**src/rtl/ula_pkg.sv**
```systemverilog
// Shared opcode constants and FSM state type for the multi-cycle ALU.
package ula_pkg;

    localparam logic [2:0] ULA_PASSA = 3'b000;
    localparam logic [2:0] ULA_SOMA  = 3'b001;
    localparam logic [2:0] ULA_SUB   = 3'b010;
    localparam logic [2:0] ULA_MUL   = 3'b101;
    localparam logic [2:0] ULA_DIV   = 3'b110;

    typedef enum logic [1:0] {
        OCIOSO,
        CALCULA,
        FIM
    } estado_t;

endpackage

```
**src/rtl/ula_divisor.sv**
```systemverilog
// Iterative restoring signed divider: LARGURA cycles, quotient truncated toward zero.
module ula_divisor #(
    parameter int LARGURA = 32
) (
    input  logic               clock,
    input  logic               reset,
    input  logic               inicio,
    input  logic [LARGURA-1:0] dividendo,
    input  logic [LARGURA-1:0] divisor,
    output logic               pronto,
    output logic [LARGURA-1:0] quociente
);

    localparam int CW = $clog2(LARGURA);

    logic               ocupado;
    logic [CW-1:0]      cnt;
    logic [LARGURA-1:0] resto, quo, dmag;
    logic               neg;
    logic [LARGURA:0]   desloc, dif;
    logic [LARGURA-1:0] resto_prox, quo_prox;

    always_comb begin
        desloc = {resto, quo[LARGURA-1]};
        dif    = desloc - {1'b0, dmag};
        if (dif[LARGURA]) begin
            resto_prox = desloc[LARGURA-1:0];
            quo_prox   = {quo[LARGURA-2:0], 1'b0};
        end else begin
            resto_prox = dif[LARGURA-1:0];
            quo_prox   = {quo[LARGURA-2:0], 1'b1};
        end
    end

    // The last iteration is consumed combinationally so the result is ready on the done cycle.
    assign pronto    = ocupado && (cnt == '0);
    assign quociente = neg ? -quo_prox : quo_prox;

    always_ff @(posedge clock) begin
        if (reset) begin
            ocupado <= 1'b0;
            cnt     <= '0;
            resto   <= '0;
            quo     <= '0;
            dmag    <= '0;
            neg     <= 1'b0;
        end else if (inicio) begin
            ocupado <= 1'b1;
            cnt     <= CW'(LARGURA - 1);
            resto   <= '0;
            quo     <= dividendo[LARGURA-1] ? -dividendo : dividendo;
            dmag    <= divisor[LARGURA-1] ? -divisor : divisor;
            neg     <= dividendo[LARGURA-1] ^ divisor[LARGURA-1];
        end else if (ocupado) begin
            resto <= resto_prox;
            quo   <= quo_prox;
            cnt   <= cnt - CW'(1);
            if (cnt == '0)
                ocupado <= 1'b0;
        end
    end

endmodule

```
**src/rtl/ula_multiciclo.sv**
```systemverilog
// Multi-cycle signed ALU (pass/add/sub/shift-add mul/restoring div).
// Divider compiled in only when ULA_DIVISAO_EN is defined.
module ula_multiciclo
    import ula_pkg::*;
#(
    parameter int LARGURA = 32
) (
    input  logic               clock,
    input  logic               reset,
    input  logic               inicio,
    input  logic [2:0]         selecao,
    input  logic [LARGURA-1:0] var_X,
    input  logic [LARGURA-1:0] var_Y,
    output logic [LARGURA-1:0] resultado,
    output logic               flag_N,
    output logic               flag_Z,
    output logic               flag_DZ,
    output logic               ocupado,
    output logic               pronto
);

    localparam int CW = $clog2(LARGURA);

    estado_t            estado, prox_estado;
    logic [2:0]         op_reg;
    logic [LARGURA-1:0] x_reg, y_reg;
    logic [CW-1:0]      cnt;
    logic [LARGURA-1:0] mul_acc, mul_a, mul_b, mul_acc_prox;
    logic [LARGURA-1:0] res_calc;
    logic               aceita, fim_calc;

    assign aceita  = (estado == OCIOSO) && inicio;
    assign ocupado = (estado != OCIOSO);
    assign pronto  = (estado == FIM);

`ifdef ULA_DIVISAO_EN
    logic               dz_reg;
    logic               div_inicio, div_pronto;
    logic [LARGURA-1:0] div_q;

    assign div_inicio = aceita && (selecao == ULA_DIV) && (var_Y != '0);

    ula_divisor #(.LARGURA(LARGURA)) u_divisor (
        .clock     (clock),
        .reset     (reset),
        .inicio    (div_inicio),
        .dividendo (var_X),
        .divisor   (var_Y),
        .pronto    (div_pronto),
        .quociente (div_q)
    );
`else
    assign flag_DZ = 1'b0;
`endif

    assign mul_acc_prox = mul_acc + (mul_b[0] ? mul_a : '0);

    always_comb begin
        prox_estado = estado;
        fim_calc    = 1'b0;
        case (estado)
            OCIOSO: if (inicio) prox_estado = CALCULA;
            CALCULA: begin
                if (op_reg == ULA_MUL)
                    fim_calc = (cnt == '0);
`ifdef ULA_DIVISAO_EN
                else if ((op_reg == ULA_DIV) && !dz_reg)
                    fim_calc = div_pronto;
`endif
                else
                    fim_calc = 1'b1;
                if (fim_calc)
                    prox_estado = FIM;
            end
            FIM:     prox_estado = OCIOSO;
            default: prox_estado = OCIOSO;
        endcase
    end

    always_comb begin
        res_calc = '0;
        case (op_reg)
            ULA_PASSA: res_calc = x_reg;
            ULA_SOMA:  res_calc = x_reg + y_reg;
            ULA_SUB:   res_calc = x_reg - y_reg;
            ULA_MUL:   res_calc = mul_acc_prox;
`ifdef ULA_DIVISAO_EN
            ULA_DIV:   res_calc = dz_reg ? '0 : div_q;
`endif
            default:   res_calc = '0;
        endcase
    end

    always_ff @(posedge clock) begin
        if (reset) begin
            estado    <= OCIOSO;
            op_reg    <= ULA_PASSA;
            x_reg     <= '0;
            y_reg     <= '0;
            cnt       <= '0;
            mul_acc   <= '0;
            mul_a     <= '0;
            mul_b     <= '0;
            resultado <= '0;
            flag_N    <= 1'b0;
            flag_Z    <= 1'b1;
`ifdef ULA_DIVISAO_EN
            dz_reg    <= 1'b0;
            flag_DZ   <= 1'b0;
`endif
        end else begin
            estado <= prox_estado;
            if (aceita) begin
                op_reg  <= selecao;
                x_reg   <= var_X;
                y_reg   <= var_Y;
                cnt     <= CW'(LARGURA - 1);
                mul_acc <= '0;
                mul_a   <= var_X;
                mul_b   <= var_Y;
`ifdef ULA_DIVISAO_EN
                dz_reg  <= (selecao == ULA_DIV) && (var_Y == '0);
`endif
            end else if (estado == CALCULA) begin
                mul_acc <= mul_acc_prox;
                mul_a   <= mul_a << 1;
                mul_b   <= mul_b >> 1;
                cnt     <= cnt - CW'(1);
            end
            if (fim_calc) begin
                resultado <= res_calc;
                flag_N    <= res_calc[LARGURA-1];
                flag_Z    <= (res_calc == '0);
`ifdef ULA_DIVISAO_EN
                flag_DZ   <= (op_reg == ULA_DIV) && dz_reg;
`endif
            end
        end
    end

endmodule

```
**config.mk**
```make
export PLATFORM = ihp-sg13g2
export DESIGN_NAME = ula_multiciclo
export DESIGN_NICKNAME = d
export VERILOG_FILES = /design/src/rtl/ula_pkg.sv /design/src/rtl/ula_divisor.sv /design/src/rtl/ula_multiciclo.sv
export SDC_FILE = /design/constraint.sdc
export NUM_CORES = 1
export LEC_CHECK = 0
export ABC_AREA = 0
export BUFFER_PORTS_ARGS = -buffer_cell sg13g2_buf_2
export CAP_MARGIN = 10
export CORE_MARGIN = 18
export CORE_UTILIZATION = 65
export DETAILED_ROUTE_END_ITERATION = 6
export PLACE_DENSITY = 0.82
export SYNTH_ARGS = -nofsm -noshare
export SYNTH_HDL_FRONTEND = slang
export SYNTH_SLANG_ARGS = --single-unit
```
**constraint.sdc**
```tcl
create_clock -name clock -period 9.4 [get_ports clock]
set_clock_uncertainty 0.15 [all_clocks]
set_input_delay 1.41 -clock clock [delete_from_list [all_inputs] [get_ports clock]]
set_output_delay 1.41 -clock clock [all_outputs]
set_load 0.01 [all_outputs]
```
==> results of run 1 <==
## cell type report
| class | instances | area, sq um | share of cell area [%] |
|---|---|---|---|
| sequential | 203 | 9940 | 29.7 |
| multi-input combinational | 1835 | 17600 | 52.7 |
| clock buffer | 34 | 1430 | 4.29 |
| inverter | 73 | 397 | 1.19 |
| tie | 204 | 1480 | 4.43 |
| timing repair buffer | 326 | 2560 | 7.64 |
## stage by stage
| step | total power [mW] | cells |
|---|---|---|
| 3_5_place_dp | 1.69 | 2641 |
| 6_report | 2.45 | 2675 |
| 4_1_cts | 2.44 | 2675 |
| 2_1_floorplan | 1.59 | 2613 |
| 3_3_place_gp | 1.68 | 2641 |
| 5_1_grt | 2.53 | 2675 |
## tightest hold or removal path: cells and delay by family (launching register included)
family	cells	cell delay, ns
flip-flops	1	0.18
AND/OR/NAND/NOR	1	0.03
AO/OA/AOI/OAI	1	0.05
## cell families after synthesis
| family | synth area share, % |
|---|---|
| multiplexers | 0.542 |
| buffers and inverters | 9.40 |
| XOR/XNOR | 8.20 |
| flip-flops | 32.7 |
| AO/OA/AOI/OAI | 21.9 |
| other | 0.0477 |
| AND/OR/NAND/NOR | 27.3 |
## how the worst max path moves through the flow
stage	start	endpoint	slack [ns]	cells after the start
2_1_floorplan	y_reg[0]	flag_Z	6.19	22
5_1_grt	mul_b[0]	flag_Z	4.76	23
4_1_cts	op_reg[2]	flag_Z	5.17	21
3_5_place_dp	op_reg[2]	flag_Z	5.25	21
6_report	op_reg[2]	flag_Z	5.03	21
3_3_place_gp	op_reg[2]	flag_Z	5.43	21
## layer usage
layer | vias to the layer above | wire [um] | GRT usage [%]
Metal5 | - | 319 | 0
Metal4 | 41 | 7100 | 1.60
Metal3 | 1085 | 31000 | 22.1
Metal2 | 8139 | 34400 | 36.7
Metal1 | 8665 | - | -
## cell usage in the layout, fill, tap and decap left out, types with 2 or more instances in the layout
cell type | netlist | routed
a21o_1 | 23 | 23
a21oi_1 | 281 | 281
a21oi_2 | 5 | 5
a221oi_1 | 69 | 69
a22oi_1 | 121 | 121
and2_1 | 55 | 55
and3_1 | 14 | 14
and4_1 | 6 | 6
buf_1 | 233 | 221
buf_16 | 0 | 29
buf_2 | 41 | 105
buf_8 | 6 | 5
dfrbpq_1 | 203 | 203
inv_1 | 73 | 73
mux2_1 | 8 | 8
nand2_1 | 354 | 354
nand2b_1 | 40 | 40
nand3_1 | 49 | 49
nand3b_1 | 7 | 7
nand4_1 | 19 | 19
nor2_1 | 255 | 255
nor2b_1 | 36 | 36
nor3_1 | 71 | 71
nor3_2 | 2 | 2
nor4_1 | 31 | 31
nor4_2 | 5 | 5
o21ai_1 | 158 | 158
or2_1 | 32 | 32
or3_1 | 11 | 11
or4_1 | 8 | 8
tiehi | 1 | 203
xnor2_1 | 131 | 131
xor2_1 | 41 | 41
## power breakdown
part / switching, mW / internal (mW)
combinational: 0.286 / 0.155
sequential: 0.0347 / 1.23
clock: 0.264 / 0.484
==> results.ini, run 1 <==
[clocking]
cts.sinks = 203
path_clk_slew_ns = 0.03
cts_htree_levels = 2
postCtsSetupRepairBufs = 0
cts-buffers-inserted = 31
cts_root_buffer = buf_8
clockBufferDepth = 3
ctsHoldBuffers = 0
cts_tree = built
post_cts_resized = 0
clock_latency_ns = 0.32

[worst_setup_path]
worstSetupStartpointType = register
rr_endpoint = flag_Z
slowest_delay_ns = 0.44
arrival_ns = 4.41
crit_type = register to register
critical_path.endpoint_type = register
critPathSlowestCell = a221oi_1
crit_buf_inv = 2
timing.rr.start = op_reg[2]
worstPathCellList = buf_1 -> or2_1 -> buf_1 -> nor4_1 -> nor4_1 -> a221oi_1 -> a221oi_1 -> o21ai_1 -> nand2_1 -> a221oi_1 -> nor4_2 -> a21oi_1 -> a21oi_1 -> o21ai_1 -> o21ai_1 -> mux2_1 -> nand4_1 -> nor4_2 -> nand4_1 -> nor4_2 -> a21o_1
critical-path-top-delay-family = compound AO/OA/AOI/OAI gates
critical_path_required_ns = 9.44
ff2ff_setup_slack_ns = 5.03
reg2reg_depth = 21
crit_fanout = 7

[synthesis]
synth_top_area_share_pct = 32.7
synth_area_leaders = dfrbpq_1 33%, nand2_1 8.4%, a21oi_1 8.4%, xnor2_1 6.2%, nor2_1 6.1%
synth_area_per_cell_sq_um = 12.6
yosysTopAreaCell = dfrbpq_1
synthTopCellsByCount = 354 x nand2_1, 281 x a21oi_1, 255 x nor2_1
synth_cell_types = 37
synth_seq_cells = 203
ys_warn_count = 1
ys_seq_area_share_pct = 32.7
yosysMostFrequentCell = nand2_1
ys.flop_type = dfrbpq_1
syn_inst = 2411
netlist_area_sq_um = 30500

[floorplanning]
core-area_sq_um = 46500
die_w_um = 252
die_area_sq_um = 63700
start_util_pct = 65.4
ioPinCount = 107
die_h_um = 252
nWellTaps = 0
rows = 57

[routing]
ant_nets = 0
route.detailed.drc = 1
vias_per_cell = 6.70
vias = 17900
drt_wl_total_mm = 72.9
wl_per_cell_um = 27.3
drt_iter0_markers = 1640
dr.pass1.iters = 7

[sta]
hold_ws_ns = 0.143
hold_viol = 0
period_needed_ns = 4.37
drv_fanout = 0
tns_ns = 0
worst_pin_slew_ns = 0.576
fmax_mhz = 229
finalMaxSlewViolations = 0
finalWorstSetupSlack_ns = 5.03
fin_crit_sh_pct = 46.4
rsz0062_at_grt = false
setup_viol = 0
relSlewSlack_pct = 77.0

[hold_path]
min_path_cells = 2
hp-class = register to register
min_delay_worst_endpoint = mul_b[10]
min_from = mul_b[10]

[job]
drv_cap = 0

[pwr]
leakagePower_nw = 975
vdd_drop_max_v = 0.00347
p_per_area_nw_per_um2 = 73.3

[global_route]
grt_pass1_vias = 16700
grt_overflow = 0
grt_pass1_wl_mm = 113
track_usage_pct = 14.6
grt_max_degree = 9
grt_antenna_before_repair = 0

[place]
hpwl_mm = 58.8
port_buffers = 105
pre_cts_slack_ns = 5.25
postPlaceCellArea_sq_um = 32000
finalWeightedCongestion = 0.559

[final_layout]
num_antenna_cells = 0
final_util_pct = 71.9
final_nets = 2744
syn_to_final_growth_pct = 9.82
nFillCells = 2280
design_area_sq_um = 33400
drive_above_1_share_pct = 5.76

[status]
violations = design-rule violations
status = complete, but fails checks

Note: power is estimated with default switching activity, not from simulation.
==> run 2: changes to the inputs <==
--- a/config.mk
+++ b/config.mk
@@ -9,9 +9,9 @@
 export BUFFER_PORTS_ARGS = -buffer_cell sg13g2_buf_2
 export CAP_MARGIN = 10
 export CORE_MARGIN = 18
-export CORE_UTILIZATION = 65
+export CORE_UTILIZATION = 63
 export DETAILED_ROUTE_END_ITERATION = 6
-export PLACE_DENSITY = 0.82
+export PLACE_DENSITY = 0.79
 export SYNTH_ARGS = -nofsm -noshare
 export SYNTH_HDL_FRONTEND = slang
 export SYNTH_SLANG_ARGS = --single-unit
==> constraint.sdc (replaced) <==
create_clock -name clock -period 4.5 [get_ports clock]
set_clock_uncertainty 0.15 [all_clocks]
set_input_delay 0.675 -clock clock [delete_from_list [all_inputs] [get_ports clock]]
set_output_delay 0.675 -clock clock [all_outputs]
set_load 0.01 [all_outputs]
==> results.ini, run 2 (synthesis results as in run 1) <==
[sta]
period_needed_ns = 4.18  ; -0.187 ns
rsz0062_at_grt = false
worst_pin_slew_ns = 0.485  ; -0.0908 ns
tns_ns = 0  ; unchanged
fin_crit_sh_pct = 92.9  ; +46 points
relSlewSlack_pct = 80.7  ; +3.6 points
hold_ws_ns = 0.143  ; -0.000449 ns
finalMaxSlewViolations = 0  ; unchanged
setup_viol = 0  ; unchanged
hold_viol = 0  ; unchanged
drv_fanout = 0  ; unchanged
fmax_mhz = 239  ; +4.5%

[final_layout]
layout_commonest_cell = nand2_1
final_util_pct = 71.0  ; -0.91 points
design_area_sq_um = 33500  ; +0.27%
final_cell_mix = 354 x nand2_1, 281 x a21oi_1, 255 x nor2_1
nFillCells = 2403  ; +5.4%
drive_above_1_share_pct = 5.81  ; +0.049 points
final_nets = 2756  ; +0.44%
syn_to_final_growth_pct = 10.1
stdcell_count = 2687  ; +0.45%
num_antenna_cells = 0  ; unchanged

[clocking]
cts-buffers-inserted = 31  ; unchanged
cts_htree_levels = 2  ; unchanged
post_cts_resized = 0  ; unchanged
cts.sinks = 203  ; unchanged
path_clk_slew_ns = 0.03  ; about the same
cts_tree = built
postCtsSetupRepairBufs = 0  ; unchanged
ctsHoldBuffers = 0  ; unchanged
clockBufferDepth = 3  ; unchanged
cts_root_buffer = buf_8
clock_latency_ns = 0.31  ; about the same

[worst_setup_path]
crit_fanout = 8  ; +1
critical_path.endpoint_type = register
worstSetupStartpointType = register
arrival_ns = 4.19  ; -0.22 ns
crit_type = register to register
critical_path_required_ns = 4.51  ; -4.93 ns

[routing]
drt_iter0_markers = 1580  ; -3.7%
vias = 17800  ; -0.68%
route.detailed.drc = 0  ; -1
ant_nets = 0  ; unchanged
wl_metal2_mm = 35.0  ; +1.6%
vias_per_cell = 6.63  ; -1.1%
dr.pass1.iters = 5  ; -2
metal3_length_mm = 32.7  ; +5.3%
drt_wl_total_mm = 73.9  ; +1.4%
wl_per_cell_um = 27.5  ; +0.95%
wl_metal4_mm = 5.97  ; -16%

[place]
dpl.cell_count = 2653  ; +0.45%
finalWeightedCongestion = 0.557  ; -0.23%
port_buffers = 105  ; unchanged
postPlaceCellArea_sq_um = 32100  ; +0.28%
hpwl_mm = 60.4  ; +2.7%

[floorplanning]
core-area_sq_um = 47300  ; +1.6%
die_h_um = 256  ; +1.4%
rows = 57  ; unchanged
die_w_um = 256  ; +1.4%
die_area_sq_um = 65500  ; +2.7%
ioPinCount = 107  ; unchanged
nWellTaps = 0  ; unchanged
start_util_pct = 64.4  ; -1.0 points

[global_route]
grt_max_degree = 9  ; unchanged
grt_pass1_vias = 16800  ; +0.65%
grt_antenna_before_repair = 0  ; unchanged
track_usage_pct = 14.6  ; -0.028 points
grt_pass1_wl_mm = 114  ; +1.0%
grt_overflow = 0  ; unchanged

[pwr]
vdd_drop_max_v = 0.00624  ; +80%
p_per_area_nw_per_um2 = 153  ; +110%
leakagePower_nw = 1000  ; +2.8%

[status]
status = finished clean

[hold_path]
hp-class = register to register

[job]
drv_cap = 0  ; unchanged

==> run 2: changes by cell type in the layout (fill, tap and decap cells not counted) <==
cell	previous run	this run
buf_2	105	107
buf_1	221	231
==> run 2: per-layer routing <==
metal | up-vias | part of all wire, % | track usage, %
Metal5 | - | 0.34 | 0.0582
Metal4 | 31 | 8.1 | 1.01
Metal3 | 994 | 44 | 23.1
Metal2 | 8092 | 47 | 35.7
Metal1 | 8691 | - | -
==> run 2: critical path, cell delays in order (launching register included) <==
cell and delay (ns):
dfrbpq_1 0.26, buf_2 0.16, buf_1 0.17, buf_1 0.16
a21oi_1 0.06, nor3_1 0.13, nand4_1 0.25, nor3_1 0.21
a21oi_1 0.13, a221oi_1 0.31, nand4_1 0.17, nand3b_1 0.15
nor3_1 0.07, nor4_1 0.30, o21ai_1 0.24, a221oi_1 0.20
and2_1 0.13, nor3_1 0.04, a21o_1 0.11, a22oi_1 0.12
xnor2_1 0.19, nand2_1 0.15, a221oi_1 0.17
==> run 2: path summary, 6_finish.rpt <==
| check | startpoint | end | slack [ns] | cells after the start |
|---|---|---|---|---|
| worst max-delay path | mul_b[0] | resultado[30] | 0.32 | 22 |
| worst min-delay path | mul_b[6] | mul_b[6] | 0.14 | 2 |
| worst max register to register | mul_b[0] | resultado[30] | 0.32 | 22 |
| worst min register to register | mul_b[6] | mul_b[6] | 0.14 | 2 |
==> run 2: cell type report <==
type / count / area (sq um) / area share, %
Sequential cell: 203 / 9940 / 29.7
Inverter: 73 / 397 / 1.18
Tie cell: 204 / 1480 / 4.41
Timing Repair Buffer: 338 / 2650 / 7.89
Clock buffer: 34 / 1430 / 4.27
Multi-Input combinational cell: 1835 / 17600 / 52.6
==> run 2: power breakdown <==
group / switching (mW) / internal (mW)
logic: 0.600 / 0.327
registers: 0.0715 / 2.56
clock network: 0.548 / 1.01
total: 1.22 / 3.90
==> run 2: metrics by stage <==
step	worst slack, ns	total power, mW
finish	0.321	5.12
global route	0.00862	5.29
CTS	0.437	5.09
detailed placement	0.487	3.54
global placement	0.544	3.52
floorplan	1.29	3.32
==> run 3: changes to the inputs <==
--- a/config.mk
+++ b/config.mk
@@ -11,7 +11,7 @@
 export CORE_MARGIN = 18
 export CORE_UTILIZATION = 63
 export DETAILED_ROUTE_END_ITERATION = 6
-export PLACE_DENSITY = 0.79
+export PLACE_DENSITY_LB_ADDON = 0.3
 export SYNTH_ARGS = -nofsm -noshare
 export SYNTH_HDL_FRONTEND = slang
 export SYNTH_SLANG_ARGS = --single-unit
==> results.ini, run 3 (synthesis results as in run 1) <==
[status]
status = finished clean

[final_layout]
layout_commonest_cell = nand2_1
syn_to_final_growth_pct = 9.90
drive_above_1_share_pct = 5.94  ; +0.13 points
design_area_sq_um = 33500  ; -0.20%
nFillCells = 2336  ; -2.8%
num_antenna_cells = 0  ; unchanged
final_nets = 2746  ; -0.36%
multi_input_area_sq_um = 17600  ; unchanged
final_cell_mix = 354 x nand2_1, 281 x a21oi_1, 255 x nor2_1
stdcell_count = 2677  ; -0.37%
ff_latch_area_sq_um = 9940  ; unchanged

[global_route]
grt_overflow = 0  ; unchanged
gr-usage-metal4_pct = 0.901  ; -0.11 points
grt-busiest-layer = Metal2
grt_max_degree = 9  ; unchanged
grt_pass1_vias = 16500  ; -1.9%
track_usage_pct = 14.4  ; -0.25 points
grt_pass1_wl_mm = 113  ; -1.2%
grt_use_metal2_pct = 37.1  ; +1.4 points
grt_antenna_before_repair = 0  ; unchanged
grt_use_metal3_pct = 21.3  ; -1.9 points

[clocking]
clockBufferDepth = 3  ; unchanged
path_clk_slew_ns = 0.03  ; about the same
post_cts_resized = 0  ; unchanged
cts_tree = built
ctsHoldBuffers = 0  ; unchanged
cts.sinks = 203  ; unchanged
cts_htree_levels = 2  ; unchanged
cts-buffers-inserted = 31  ; unchanged
clock_latency_ns = 0.31  ; about the same
cts_root_buffer = buf_8
postCtsSetupRepairBufs = 0  ; unchanged

[sta]
rsz0062_at_grt = false
fmax_mhz = 241  ; +0.81%
period_needed_ns = 4.15  ; -0.0337 ns
fin_crit_sh_pct = 92.1  ; -0.75 points
relSlewSlack_pct = 77.5  ; -3.1 points
drv_fanout = 0  ; unchanged
setup_viol = 0  ; unchanged
worst_pin_slew_ns = 0.564  ; +0.0787 ns
finalMaxSlewViolations = 0  ; unchanged
tns_ns = 0  ; unchanged
finalWorstSetupSlack_ns = 0.354  ; +0.0337 ns
hold_viol = 0  ; unchanged

[routing]
drt_wl_total_mm = 73.3  ; -0.89%
dr.pass1.iters = 5  ; unchanged
drt_iter0_markers = 1639  ; +3.7%
vias = 18000  ; +1.2%
route.detailed.drc = 0  ; unchanged
wl_per_cell_um = 27.4  ; -0.52%
ant_nets = 0  ; unchanged
vias_per_cell = 6.73  ; +1.5%

[place]
postPlaceCellArea_sq_um = 32000  ; -0.21%
port_buffers = 105  ; unchanged
finalWeightedCongestion = 0.577  ; +3.4%
hpwl_mm = 59.4  ; -1.6%
pre_cts_slack_ns = 0.541  ; +0.0539 ns
dpl.cell_count = 2643  ; -0.38%

[pwr]
pwr-share-seq_pct = 51.5  ; about the same
p_comb_share_pct = 18.1  ; about the same
vdd_drop_max_v = 0.00538  ; -14%
intPower_mw = 3.90  ; about the same
p_per_area_nw_per_um2 = 153  ; +0.21%
p_sw_mw = 1.22  ; +0.13%
total_power_mw = 5.12  ; about the same
pwr-share-clk_pct = 30.5  ; about the same
swShare_pct = 23.8  ; +0.028 points
leakagePower_nw = 1020  ; +1.7%

[worst_setup_path]
arrival_ns = 4.19  ; about the same
crit_fanout = 8  ; unchanged
worstSetupStartpointType = register
critical_path.endpoint_type = register
critical_path_required_ns = 4.54  ; +0.03 ns
ff2ff_setup_slack_ns = 0.35  ; +0.03 ns
crit_type = register to register

[job]
drv_cap = 0  ; unchanged

[floorplanning]
die_h_um = 256  ; unchanged
die_area_sq_um = 65500  ; unchanged
die_w_um = 256  ; unchanged
core-area_sq_um = 47300  ; unchanged
rows = 57  ; unchanged
ioPinCount = 107  ; unchanged
nWellTaps = 0  ; unchanged
start_util_pct = 64.4  ; unchanged

[hold_path]
hp-class = register to register

## run 3: changes by cell type in the layout (fill, tap and decap cells not counted), sizes merged
| cell | change |
|---|---|
| buf | -10 |
## run 3: power by group through the flow
stage	registers [mW]	clock network (mW)	logic (mW)
floorplan	2.60	0	0.717
global placement	2.65	0	0.864
detailed placement	2.65	0	0.889
CTS	2.63	1.57	0.895
global route	2.64	1.63	1.01
finish	2.64	1.56	0.925
## run 3: metal layers
metal	up-vias	wire [um]
Metal5	-	126
Metal4	26	7170
Metal3	1165	30700
Metal2	8146	35300
Metal1	8676	-
## run 3: final cells by class
cell class,count,share of cell area [%]
Clock buffer,34,4.28
Inverter,73,1.19
Sequential cell,203,29.7
Tie cell,204,4.42
Multi-Input combinational cell,1835,52.7
Timing Repair Buffer,328,7.71
## run 3: worst paths after layout
path | start | cells after the start | endpoint
max | y_reg[0] | 20 | flag_Z
min | mul_b[12] | 2 | mul_b[12]
max reg2reg | y_reg[0] | 20 | flag_Z
min reg2reg | mul_b[12] | 2 | mul_b[12]
## run 3: worst max-delay path, cell delays in order (launching register included)
cell      delay, ns
dfrbpq_1       0.23
nor4_2         0.41
buf_2          0.24
nand3_1        0.31
o21ai_1        0.32
xnor2_1        0.26
nand3b_1       0.18
nor2_1         0.10
nand3_1        0.14
a21o_1         0.18
a21oi_2        0.11
or3_1          0.17
a21oi_2        0.10
o21ai_1        0.15
a21oi_1        0.11
xnor2_1        0.10
mux2_2         0.21
nor4_2         0.15
nand4_1        0.18
nor4_2         0.12
a21o_1         0.13
## run 3: stage by stage
step | util, % | hold WS, ns
after global routing | 70.8 | 0.156
after global placement | 67.8 | 0.132
after detailed placement | 67.8 | 0.138
after floorplan | - | 0.123
after CTS | 70.8 | 0.144
final | 70.8 | 0.143
